## src/rtl/unibus_arb_pkg.sv

```systemverilog
// Shared definitions for the UNIBUS bus-grant arbiter.
//   arb_state_t : arbiter FSM state encoding
//   lvl_t       : request level of the latched winner (BR levels carry their
//                 own number so the low two bits index bus_bg_out[7:4])
//   DEF_TIMEOUT / DEF_DESKEW : default parameter values
//   ctr_width() : width of the shared deskew/timeout counter
package unibus_arb_pkg;

  typedef enum logic [1:0] {
    ST_IDLE     = 2'd0,
    ST_DESKEW   = 2'd1,
    ST_GRANT    = 2'd2,
    ST_SACKWAIT = 2'd3
  } arb_state_t;

  typedef enum logic [2:0] {
    LVL_NONE = 3'd0,
    LVL_NPR  = 3'd1,
    LVL_BR4  = 3'd4,
    LVL_BR5  = 3'd5,
    LVL_BR6  = 3'd6,
    LVL_BR7  = 3'd7
  } lvl_t;

  localparam int DEF_TIMEOUT = 1024;
  localparam int DEF_DESKEW  = 4;

  // Counter must hold the larger of the two load values; never narrower than 1 bit.
  function automatic int ctr_width(input int timeout, input int deskew);
    int m;
    m = (timeout > deskew) ? timeout : deskew;
    if (m < 1) m = 1;
    return $clog2(m + 1);
  endfunction

endpackage

```

## src/rtl/unibus_arb_prio.sv

```systemverilog
// Combinational priority encoder for the UNIBUS arbiter.
//   br_i      : bus requests BR7..BR4
//   npr_i     : non-processor request (always wins, ignores CPU state)
//   cpu_pri_i : processor priority; BRn only eligible when n > cpu_pri_i
//   cpu_brk_i : CPU at an instruction boundary; BR grants only then
//   winner_o  : winning level, LVL_NONE when nothing is eligible
//   valid_o   : a winner exists
module unibus_arb_prio
  import unibus_arb_pkg::*;
(
  input  logic [7:4] br_i,
  input  logic       npr_i,
  input  logic [2:0] cpu_pri_i,
  input  logic       cpu_brk_i,
  output lvl_t       winner_o,
  output logic       valid_o
);

  // NOTE: every output of a combinational block gets a default before any
  // conditional assignment, so no path leaves it unassigned (no latch).
  always_comb begin
    winner_o = LVL_NONE;
    valid_o  = 1'b0;
    if (npr_i) begin
      winner_o = LVL_NPR;
      valid_o  = 1'b1;
    end else if (cpu_brk_i) begin
      // Ascending scan: a later (higher) eligible level overrides a lower one.
      for (int n = 4; n <= 7; n++) begin
        if (br_i[n] && (3'(n) > cpu_pri_i)) begin
          winner_o = lvl_t'(3'(n));
          valid_o  = 1'b1;
        end
      end
    end
  end

endmodule

```

## src/rtl/unibus_arb.sv

```systemverilog
// UNIBUS bus arbiter: picks NPR or the highest eligible BR, waits DESKEW idle
// cycles, then asserts a registered grant until SACK or TIMEOUT.
//   clk, reset        : clock, asynchronous active-low reset
//   bus_init          : synchronous clear, overrides every transition
//   bus_br[7:4]       : bus requests        bus_npr : non-processor request
//   bus_sack          : selection acknowledge
//   bus_bbsy          : bus busy (observed only; arbitration overlaps transfers)
//   cpu_pri, cpu_brk  : processor priority and instruction-boundary flag
//   bus_bg_out[7:4]   : one-hot BR grant    bus_npg_out : NPR grant
//   arb_busy          : FSM not in IDLE     nosack : one-cycle grant timeout pulse
module unibus_arb
  import unibus_arb_pkg::*;
#(
  parameter int TIMEOUT = DEF_TIMEOUT,
  parameter int DESKEW  = DEF_DESKEW
) (
  input  logic       clk,
  input  logic       reset,
  input  logic       bus_init,
  input  logic [7:4] bus_br,
  input  logic       bus_npr,
  input  logic       bus_sack,
  input  logic       bus_bbsy,
  input  logic [2:0] cpu_pri,
  input  logic       cpu_brk,
  output logic [7:4] bus_bg_out,
  output logic       bus_npg_out,
  output logic       arb_busy,
  output logic       nosack
);

  localparam int            CW     = ctr_width(TIMEOUT, DESKEW);
  localparam logic [CW-1:0] TMO_LD = CW'(TIMEOUT);
  localparam logic [CW-1:0] DSK_LD = CW'(DESKEW);
  localparam logic [CW-1:0] ONE    = CW'(1);

  arb_state_t    state_q, state_d;
  logic [CW-1:0] ctr_q, ctr_d;
  lvl_t          win_q, win_d;
  logic [7:4]    bg_q, bg_d;
  logic          npg_q, npg_d;
  logic          nosack_q, nosack_d;

  lvl_t prio_win;
  logic prio_valid;

  // Bus busy deliberately does not gate arbitration.
  logic bbsy_unused;
  assign bbsy_unused = bus_bbsy;

  unibus_arb_prio u_prio (
    .br_i      (bus_br),
    .npr_i     (bus_npr),
    .cpu_pri_i (cpu_pri),
    .cpu_brk_i (cpu_brk),
    .winner_o  (prio_win),
    .valid_o   (prio_valid)
  );

  always_comb begin
    state_d  = state_q;
    ctr_d    = ctr_q;
    win_d    = win_q;
    nosack_d = 1'b0;

    unique case (state_q)
      ST_IDLE: begin
        ctr_d = '0;
        win_d = LVL_NONE;
        // A device still holding SACK blocks a new decision.
        if (!bus_sack && prio_valid) begin
          win_d = prio_win;
          if (DESKEW == 0) begin
            state_d = ST_GRANT;
            ctr_d   = TMO_LD;
          end else begin
            state_d = ST_DESKEW;
            ctr_d   = DSK_LD;
          end
        end
      end
      ST_DESKEW: begin
        // Loaded with DESKEW, so exactly DESKEW cycles are spent here.
        if (ctr_q <= ONE) begin
          state_d = ST_GRANT;
          ctr_d   = TMO_LD;
        end else begin
          ctr_d = ctr_q - ONE;
        end
      end
      ST_GRANT: begin
        // SACK is tested first so it wins over a simultaneous timeout.
        if (bus_sack) begin
          state_d = ST_SACKWAIT;
          ctr_d   = '0;
        end else if (ctr_q <= ONE) begin
          state_d  = ST_IDLE;
          ctr_d    = '0;
          win_d    = LVL_NONE;
          nosack_d = 1'b1;
        end else begin
          ctr_d = ctr_q - ONE;
        end
      end
      ST_SACKWAIT: begin
        if (!bus_sack) begin
          state_d = ST_IDLE;
          win_d   = LVL_NONE;
        end
      end
      default: state_d = ST_IDLE;
    endcase

    if (bus_init) begin
      state_d  = ST_IDLE;
      ctr_d    = '0;
      win_d    = LVL_NONE;
      nosack_d = 1'b0;
    end

    // Grants are registered: asserted on the edge that enters GRANT, held
    // there, and cleared on the edge that leaves it. Only one can be set.
    bg_d  = '0;
    npg_d = 1'b0;
    if (state_d == ST_GRANT) begin
      if (win_d == LVL_NPR) npg_d = 1'b1;
      else if (win_d[2])    bg_d  = 4'b0001 << win_d[1:0];
    end
  end

  // NOTE: sequential state uses non-blocking assignments so every register
  // samples the pre-edge values regardless of statement order.
  always_ff @(posedge clk or negedge reset) begin
    if (!reset) begin
      state_q  <= ST_IDLE;
      ctr_q    <= '0;
      win_q    <= LVL_NONE;
      bg_q     <= '0;
      npg_q    <= 1'b0;
      nosack_q <= 1'b0;
    end else begin
      state_q  <= state_d;
      ctr_q    <= ctr_d;
      win_q    <= win_d;
      bg_q     <= bg_d;
      npg_q    <= npg_d;
      nosack_q <= nosack_d;
    end
  end

  assign bus_bg_out  = bg_q;
  assign bus_npg_out = npg_q;
  assign arb_busy    = (state_q != ST_IDLE);
  assign nosack      = nosack_q;

endmodule
```

## config.mk

```make
export PLATFORM = ihp-sg13g2
export DESIGN_NAME = unibus_arb
export DESIGN_NICKNAME = d
export VERILOG_FILES = /design/src/rtl/unibus_arb_pkg.sv /design/src/rtl/unibus_arb_prio.sv /design/src/rtl/unibus_arb.sv
export SDC_FILE = /design/constraint.sdc
export NUM_CORES = 1
export LEC_CHECK = 0
export ABC_AREA = 1
export BUFFER_PORTS_ARGS = -buffer_cell sg13g2_buf_4
export CAP_MARGIN = 30
export CORE_MARGIN = 18
export CORE_UTILIZATION = 34
export DETAILED_ROUTE_END_ITERATION = 8
export GPL_TIMING_DRIVEN = 1
export HOLD_SLACK_MARGIN = 0.08
export PLACE_DENSITY = 0.51
export SLEW_MARGIN = 20
export SYNTH_ARGS = -nofsm -noshare
export SYNTH_HDL_FRONTEND = slang
export SYNTH_HIERARCHICAL = 1
export SYNTH_SLANG_ARGS = --single-unit
```

## constraint.sdc

```tcl
create_clock -name clk -period 1.25 [get_ports clk]
set_input_delay 0.1875 -clock clk [delete_from_list [all_inputs] [get_ports clk]]
set_output_delay 0.1875 -clock clk [all_outputs]
set_load 0.01 [all_outputs]
```

==> results.yml, run 1 <==
placement:
  io_buffers: 19
  hpwlAfterDp_um: 3210
  place.gp.congestion: 0.514
  pre_cts_ws_ps: -135
synth:
  synthDistinctLibCells: 22
  synth_seq_cells: 22
  yosysWarnings: 4
  synth.avg_cell_area_um2: 14.1
  netlist_instances: 156
  yosysSeqAreaShare_pct: 48.8
  synth.net_count: 170
  netlist_area_mm2: 0.00221
sta:
  skew_ps: 4.63
  finalCritPeriodShare_pct: 90.2
  drv_fanout: 0
  worst_pin_slew_ps: 231
  timing.final.crit_period_ps: 1130
  fmax_mhz: 887
  slew_headroom_pct: 90.8
  finalHoldViolCount: 0
  rsz0062_at_grt: "no"
  finalMaxSlewViolations: 0
  finalSetupViolations: 0
  setup_ws_ps: 122
clock_network:
  root_buffer: "buf_4"
  clkLatencyLatePin_ps: 190
  h-tree-depth: 2
  cts_sinks: 22
  clkTransAtPathRegs_ps: 40
  cts_hold_buf: 0
  cts_tree: "done"
  cts_buffer_depth: 2
  cts_buffers: 5
critical_path:
  end_kind: "flop"
  critPathKind: "reg2reg"
  cp-start-kind: "flop"
  regToRegStartpoint: "ctr_q[9]"
  cp-startpoint: "ctr_q[9]"
  reg2reg_depth: 10
  critPathArrivalTime_ps: 1190
  critPathRequiredTime_ps: 1310
  ff2ff_setup_slack_ps: 120
  cp_max_fo: 4
  cp-endpoint: "bus_bg_out[6]"
  reg2reg_to: "bus_bg_out[6]"
floorplanning:
  dieWidth_um: 117
  start_util_pct: 34.7
  placementRows: 21
  core_region_area_mm2: 0.00636
  ios: 21
  dieArea_mm2: 0.0136
  tapCellCount: 0
  chipHeight_um: 117
worst_hold_path:
  hp-class: "in2reg"
  min_from: "bus_init"
global_routing:
  grt_pass1_wl_um: 6640
  grt_pass1_vias: 1160
  overflow: 0
  grt_max_degree: 9
  antenna_found_initial: 0
  grt_usage_pct: 4.32
power:
  leakagePower_nw: 238
  vdd_drop_max_mv: 7.64
  total_power_mw: 2.48
  powerDensity_mw_per_mm2: 917
drt:
  routed_wirelength_um: 3930
  drcViolationCount: 0
  avgViaCountPerCell: 5.44
  avgRoutedWirePerCell_um: 19.8
  drt-initial-drc-count: 58
  postRouteAntennaNets: 0
  vias: 1082
  drt_pass1_iterations: 4
final_layout:
  fin_nets: 213
  diodes: 0
  synthToLayoutAreaGrowth_pct: 22.7
  drive_gt1_share_pct: 28.1
run_status:
  status: "finished, final reports clean"
job:
  cap_violations: 0
==> worst max-delay path: stages, from the launching register on <==
cell and delay [ps]:
dfrbpq_1 220, nor2_2 70, nand2_2 60, nor2b_2 70, nand2_2 60, nand2_2 40, nand3_1 180, nand2_2 70
nand2_2 70, buf_1 80, nor3_1 90
==> area by class of cell <==
type	count	area, um2
Clock buffer	5	72.6
Clock inverter	2	10.9
Fill cell	421	3660
Inverter	26	147
Multi-Input combinational cell	108	998
Sequential cell	22	1080
Timing Repair Buffer	36	401
==> worst min-delay path by stage <==
stage                to  cells after the start  slack (ps)
2_1_floorplan  win_q[2]                      1         240
3_3_place_gp   ctr_q[6]                      2         290
3_5_place_dp   ctr_q[7]                      2         290
4_1_cts        win_q[2]                      2         140
5_1_grt        win_q[2]                      2         140
6_report       win_q[2]                      2         150
==> layer usage <==
layer	wire length (um)	share of wire, %	vias up	GRT usage, %
Metal3	1740	44	13	7.05
Metal2	2110	54	477	10.7
Metal1	-	-	592	-
Metal5	0	0	-	0
Metal4	81	2.1	0	0
==> cell usage in the layout, fill, tap and decap left out, drive strengths merged <==
cell,n
a21o,1
a21oi,10
a22oi,1
and2,1
buf,41
dfrbpq,22
inv,28
nand2,45
nand2b,4
nand3,8
nand3b,1
nand4,2
nor2,19
nor2b,2
nor3,4
nor4,1
o21ai,7
xnor2,2
==> flip-flops by register name, indices dropped and copies added (netlist names) <==
| name | count |
|---|---|
| bus_bg_out | 4 |
| bus_npg_out | 1 |
| ctr_q | 11 |
| nosack | 1 |
| state_q | 2 |
| win_q | 3 |
==> repair_timing <==
| action | 4_1_cts | 5_1_grt |
|---|---|---|
| resized for setup | 0 | 3 |
| setup endpoints to repair | 0 | 5 |
| setup buffers | 0 | 1 |
==> through the flow <==
stage,hold WS (ps),cells,utilization [%],cell area [um2],TNS (ps)
floorplan,240,156,-,2210,0
global placement,287,191,40.9,2600,-223
detailed placement,289,191,40.9,2600,-605
CTS,142,198,42.2,2680,0
global route,141,199,42.5,2710,0
finish,146,199,42.5,2710,0
==> kinds of logic (layout without fill, tap and decap cells) <==
kind of cell | Yosys count | in the layout | share of synthesized area [%]
AO/OA/AOI/OAI | 19 | 19 | 8.06
XOR/XNOR | 2 | 2 | 1.32
AND/OR/NAND/NOR | 87 | 87 | 35.1
flip-flops | 22 | 22 | 48.8
buffers and inverters | 26 | 69 | 6.66
==> synthesized netlist by cell type (all sizes together) <==
| master | number | share of area [%] |
|---|---|---|
| inv | 26 | 6.7 |
| nor4 | 1 | 0.49 |
| a22oi | 1 | 0.49 |
| nand2 | 45 | 17 |
| nand4 | 2 | 0.99 |
| xnor2 | 2 | 1.3 |
| nor2b | 2 | 0.99 |
| nand3 | 8 | 3.3 |
| dfrbpq | 22 | 49 |
| and2 | 1 | 0.41 |
| o21ai | 7 | 2.9 |
| a21oi | 10 | 4.1 |
| nor3 | 4 | 1.6 |
| a21o | 1 | 0.58 |
| nand2b | 4 | 1.9 |
| nor2 | 19 | 7.4 |
| nand3b | 1 | 0.58 |
==> power by group <==
group	total, mW	internal [mW]	switching (mW)
Combinational	0.969	0.398	0.572
Sequential	1.20	1.14	0.0617
Clock	0.307	0.152	0.155
(Power assumes the default switching activity.)
==> run 2: changes to the inputs <==
--- a/config.mk
+++ b/config.mk
@@ -13,7 +13,7 @@
 export DETAILED_ROUTE_END_ITERATION = 8
 export GPL_TIMING_DRIVEN = 1
 export HOLD_SLACK_MARGIN = 0.08
-export PLACE_DENSITY = 0.51
+export PLACE_DENSITY = 0.53
 export SLEW_MARGIN = 20
 export SYNTH_ARGS = -nofsm -noshare
 export SYNTH_HDL_FRONTEND = slang
==> constraint.sdc (replaced) <==
create_clock -name clk -period 0.9 [get_ports clk]
set_input_delay 0.135 -clock clk [delete_from_list [all_inputs] [get_ports clk]]
set_output_delay 0.135 -clock clk [all_outputs]
set_load 0.01 [all_outputs]
==> results.yml, run 2 (same netlist as run 1, synthesis figures left out) <==
floorplanning:
  core_region_area_mm2: 0.00636
  start_util_pct: 34.7
  ios: 21
  dieArea_mm2: 0.0136
  chipHeight_um: 117
  placementRows: 21
  tapCellCount: 0
  dieWidth_um: 117
power:
  sw_frac_of_total_pct: 32.5
  power_frac_comb_pct: 48.1
  powerDensity_mw_per_mm2: 1260
  leakagePower_nw: 212
  internal-power_mw: 2.76
  clockPowerShare_pct: 10.9
  vdd_drop_max_mv: 10.7
  pwr-share-seq_pct: 41.0
  p_switching_mw: 1.33
drt:
  avgRoutedWirePerCell_um: 16.8
  postRouteAntennaNets: 0
  drt-initial-drc-count: 43
  routed_wirelength_um: 4210
  vias: 1231
  avgViaCountPerCell: 4.90
  drcViolationCount: 0
  drt_pass1_iterations: 4
clock_network:
  clkTransAtPathRegs_ps: 50
  clkLatencyLatePin_ps: 190
  root_buffer: "buf_4"
  cts_sinks: 22
  cts_tree: "done"
  cts_buffer_depth: 2
  cts_buffers: 5
  h-tree-depth: 2
  cts_hold_buf: 0
critical_path:
  end_kind: "flop"
  cp-start-kind: "flop"
  critPathArrivalTime_ps: 1160
  crit_slowest_cell: "dfrbpq_2"
  crit_path_frequent_cell: "nand2_2"
  critPathKind: "reg2reg"
  path_buf_inv: 2
  cp_top_family: "simple AND/OR/NAND/NOR gates"
  cp_cell_sequence: "nor2_2 > nand2_2 > nor2b_2 > nand2_2 > buf_1 > a21oi_2 > nor2b_2 > nand2_2 > buf_2 > nor2_2"
  cpPeakStageDelay_ps: 190
  reg2reg_depth: 10
  cp_max_fo: 4
  critPathRequiredTime_ps: 980
  regToRegStartpoint: "ctr_q[9]"
  reg2reg_to: "bus_bg_out[4]"
  ff2ff_setup_slack_ps: -180
sta:
  fin_hold_ws_ps: 144
  finalCritPeriodShare_pct: 120
  timing.final.crit_period_ps: 1080
  skew_ps: 4.28
  drv_fanout: 0
  fmax_mhz: 925
  finalSetupViolations: 20
  finalHoldViolCount: 0
  rsz0062_at_grt: "yes"
  setup_tns_ps: -1890
  slew_headroom_pct: 93.1
  setup_ws_ps: -181
  finalMaxSlewViolations: 0
  worst_pin_slew_ps: 174
global_routing:
  grt_usage_pct: 4.49
  grt_pass1_vias: 1297
  overflow: 0
  antenna_found_initial: 0
  grt_pass1_wl_um: 6900
  grt_max_degree: 8
final_layout:
  final_common_cell: "buf_1"
  layout_common_cells: "59 x buf_1, 25 x nand2_2, 25 x buf_4"
  drive_gt1_share_pct: 39.0
  layout.cells.non_filler: 251
  fin_nets: 264
  synthToLayoutAreaGrowth_pct: 46.6
  seq_area_mm2: 0.00109
  largest_register_ffs: 11
  nFillCells: 393
  top_register: "ctr_q"
  diodes: 0
  multi_input_area_mm2: 0.00109
run_status:
  status: "complete, but fails checks"
  violations: "setup timing"
placement:
  hpwlAfterDp_um: 3240
  io_buffers: 19
  place.gp.congestion: 0.523
  dp_cells: 234
job:
  cap_violations: 0
worst_hold_path:
  hp-class: "in2async"
run 2: timing repair:
action                     CTS  global route
setup buffers                3            10
pin swaps                   12            16
gates resized for setup      5            31
setup endpoints to repair   19            22
run 2: metal layers:
layer   up-vias  GRT usage [%]  routed length [um]
Metal1      694              -                   -
Metal2      521           11.3                2260
Metal3       13           7.18                1850
Metal4        3              0                  96
Metal5        -              0                  15
run 2: layout make-up:
class / instances / share of cell area, %
Multi-Input combinational cell: 108 / 33.7
Clock inverter: 2 / 0.337
Sequential cell: 22 / 33.8
Clock buffer: 6 / 2.47
Timing Repair Buffer: 87 / 25.0
Inverter: 26 / 4.82
run 2: power groups by stage:
stage               Sequential, mW  Clock (mW)  Combinational (mW)
floorplan                     1.69           0               0.956
global placement              1.68           0                1.73
detailed placement            1.68           0                1.76
CTS                           1.66       0.461                1.78
global route                  1.69       0.513                2.17
finish                        1.68       0.448                1.97
run 2: worst max-delay path by stage:
stage / start / end / slack [ps] / cells after the start
2_1_floorplan: cpu_pri[0] / bus_bg_out[6] / -100 / 11
3_3_place_gp: cpu_pri[2] / bus_bg_out[6] / -270 / 12
3_5_place_dp: cpu_pri[2] / bus_bg_out[7] / -280 / 12
4_1_cts: ctr_q[9] / bus_bg_out[6] / -160 / 9
5_1_grt: ctr_q[8] / bus_bg_out[4] / -250 / 10
6_report: ctr_q[9] / bus_bg_out[4] / -180 / 10
run 2: through the flow:
step / power [mW] / instance area (um2) / util [%] / setup slack (ps)
5_1_grt: 4.37 / 3240 / 50.8 / -251
2_1_floorplan: 2.64 / 2230 / - / -101
6_report: 4.09 / 3240 / 50.8 / -181
3_3_place_gp: 3.41 / 2960 / 46.6 / -270
4_1_cts: 3.91 / 3090 / 48.5 / -158
3_5_place_dp: 3.44 / 2960 / 46.6 / -277
==> run 3: changes to the inputs <==
--- a/config.mk
+++ b/config.mk
@@ -8,12 +8,15 @@
 export ABC_AREA = 1
 export BUFFER_PORTS_ARGS = -buffer_cell sg13g2_buf_4
 export CAP_MARGIN = 30
+export CELL_PAD_IN_SITES_DETAIL_PLACEMENT = 0
+export CELL_PAD_IN_SITES_GLOBAL_PLACEMENT = 1
+export CORE_ASPECT_RATIO = 1.2
 export CORE_MARGIN = 18
 export CORE_UTILIZATION = 34
 export DETAILED_ROUTE_END_ITERATION = 8
 export GPL_TIMING_DRIVEN = 1
 export HOLD_SLACK_MARGIN = 0.08
-export PLACE_DENSITY = 0.53
+export PLACE_DENSITY = 0.66
 export SLEW_MARGIN = 20
 export SYNTH_ARGS = -nofsm -noshare
 export SYNTH_HDL_FRONTEND = slang
==> results.yml, run 3 (same netlist as run 1, synthesis figures left out) <==
final_layout:
  synthToLayoutAreaGrowth_pct: 51.2
  multi_input_area_mm2: 0.00112
  top_register: "ctr_q"
  final_util_pct: 52.6
  layout_common_cells: "60 x buf_1, 26 x nand2_2, 25 x buf_4"
  largest_register_ffs: 11
  diodes: 0
  layout.cells.non_filler: 256
  drive_gt1_share_pct: 44.1
  nFillCells: 402
  seq_area_mm2: 0.00109
  fin_nets: 270
  final_common_cell: "buf_1"
drt:
  metal4_length_um: 123
  avgRoutedWirePerCell_um: 18.4
  metal2Wirelength_um: 2950
  postRouteAntennaNets: 0
  route.metal3.wl_um: 1630
  drt_pass1_iterations: 4
  drt-initial-drc-count: 65
  vias: 1272
  drcViolationCount: 0
  avgViaCountPerCell: 4.97
  routed_wirelength_um: 4710
clock_network:
  cts_buffer_depth: 2
  cts_tree: "done"
  cts_buffers: 5
  root_buffer: "buf_4"
  cts_sinks: 22
  clkTransAtPathRegs_ps: 50
  cts_hold_buf: 0
  h-tree-depth: 2
  clkLatencyLatePin_ps: 190
power:
  powerDensity_mw_per_mm2: 1300
  power_frac_comb_pct: 51.3
  vdd_drop_max_mv: 9.01
  clockPowerShare_pct: 9.9
  p_switching_mw: 1.45
  internal-power_mw: 2.87
  leakagePower_nw: 204
  sw_frac_of_total_pct: 33.6
  pwr-share-seq_pct: 38.8
floorplanning:
  core_region_area_mm2: 0.00634
  start_util_pct: 34.8
  chipHeight_um: 124
  placementRows: 23
  tapCellCount: 0
  dieArea_mm2: 0.0136
  ios: 21
  dieWidth_um: 110
critical_path:
  crit_slowest_cell: "dfrbpq_1"
  ff2ff_setup_slack_ps: -180
  regToRegStartpoint: "ctr_q[2]"
  reg2reg_depth: 8
  cp-startpoint: "ctr_q[2]"
  critPathRequiredTime_ps: 960
  critPathKind: "reg2reg"
  cp-endpoint: "bus_bg_out[6]"
  cpPeakStageDelay_ps: 190
  cp_num_cells: 8
  end_kind: "flop"
  path_buf_inv: 1
  reg2reg_to: "bus_bg_out[6]"
  cp-start-kind: "flop"
  cp_top_family: "simple AND/OR/NAND/NOR gates"
  cp_max_fo: 4
  critPathArrivalTime_ps: 1140
  cp_cell_sequence: "nor2_2 > nor2b_2 > nand2_2 > buf_2 > a21oi_2 > nor2b_2 > nand2_2 > nor3_2"
sta:
  skew_ps: 7.97
  worst_pin_slew_ps: 143
  slew_headroom_pct: 94.3
  finalMaxSlewViolations: 0
  finalCritPeriodShare_pct: 120
  rsz0062_at_grt: "yes"
  finalHoldViolCount: 0
  finalSetupViolations: 20
  setup_ws_ps: -178
  timing.final.crit_period_ps: 1080
  fmax_mhz: 928
  drv_fanout: 0
placement:
  io_buffers: 19
  pre_cts_ws_ps: -295
  hpwlAfterDp_um: 3570
  place.gp.congestion: 0.527
  dp_cells: 233
global_routing:
  antenna_found_initial: 0
  grt_usage_pct: 5.11
  grt_pass1_wl_um: 7850
  grt_max_degree: 9
  grt_pass1_vias: 1331
  overflow: 0
job:
  cap_violations: 0
worst_hold_path:
  hp-class: "in2async"
run_status:
  violations: "setup timing"
  status: "complete, but fails checks"
==> run 3: area by class of cell <==
type                            count  area share (%)
Multi-Input combinational cell    108            33.7
Sequential cell                    22            32.7
Timing Repair Buffer               93            26.2
Inverter                           26            4.90
Clock buffer                        5            2.18
Clock inverter                      2           0.326
==> run 3: how the worst min path moves through the flow <==
stage | endpoint | start | depth (start not counted) | slack [ps]
floorplan | win_q[2] | bus_init | 1 | 190
global placement | bus_npg_out | win_q[1] | 3 | 340
detailed placement | ctr_q[7] | ctr_q[7] | 3 | 340
CTS | state_q[0] | reset | 1 | 160
global route | state_q[0] | reset | 1 | 160
finish | state_q[0] | reset | 1 | 160
==> run 3: through the flow <==
step | hold slack, ps | cell area (um2) | TNS (ps) | power, mW
6_report | 163 | 3330 | -2500 | 4.32
3_3_place_gp | 339 | 2960 | -2690 | 3.39
2_1_floorplan | 188 | 2230 | -662 | 2.64
4_1_cts | 158 | 3230 | -2400 | 4.08
3_5_place_dp | 344 | 2960 | -3150 | 3.42
5_1_grt | 161 | 3330 | -4250 | 4.63
==> run 3: timing repair <==
| item | in CTS | in global routing |
|---|---|---|
| setup buffers | 19 | 8 |
| pin swaps | 22 | 19 |
| setup endpoints to repair | 20 | 22 |
| resized for setup | 27 | 21 |
==> run 3: layer usage <==
layer	GRT usage, %	vias up	share of wire [%]
Metal5	0	-	0
Metal4	0	0	2.6
Metal3	6.89	24	35
Metal2	14.6	538	63
Metal1	-	710	-
==> run 3: worst reg2reg max path, stage delays in order, from the launching register on <==
cell      delay [ps]
dfrbpq_1         190
nor2_2            60
nor2b_2          130
nand2_2           70
buf_2             90
a21oi_2           70
nor2b_2          130
nand2_2          110
nor3_2           100
==> run 3: power by group through the flow <==
| stage | sequential, mW | combinational (mW) | clock (mW) |
|---|---|---|---|
| after floorplan | 1.69 | 0.956 | 0 |
| after global placement | 1.68 | 1.71 | 0 |
| after detailed placement | 1.69 | 1.73 | 0 |
| after CTS | 1.68 | 1.96 | 0.447 |
| after global routing | 1.69 | 2.46 | 0.477 |
| final | 1.68 | 2.22 | 0.427 |
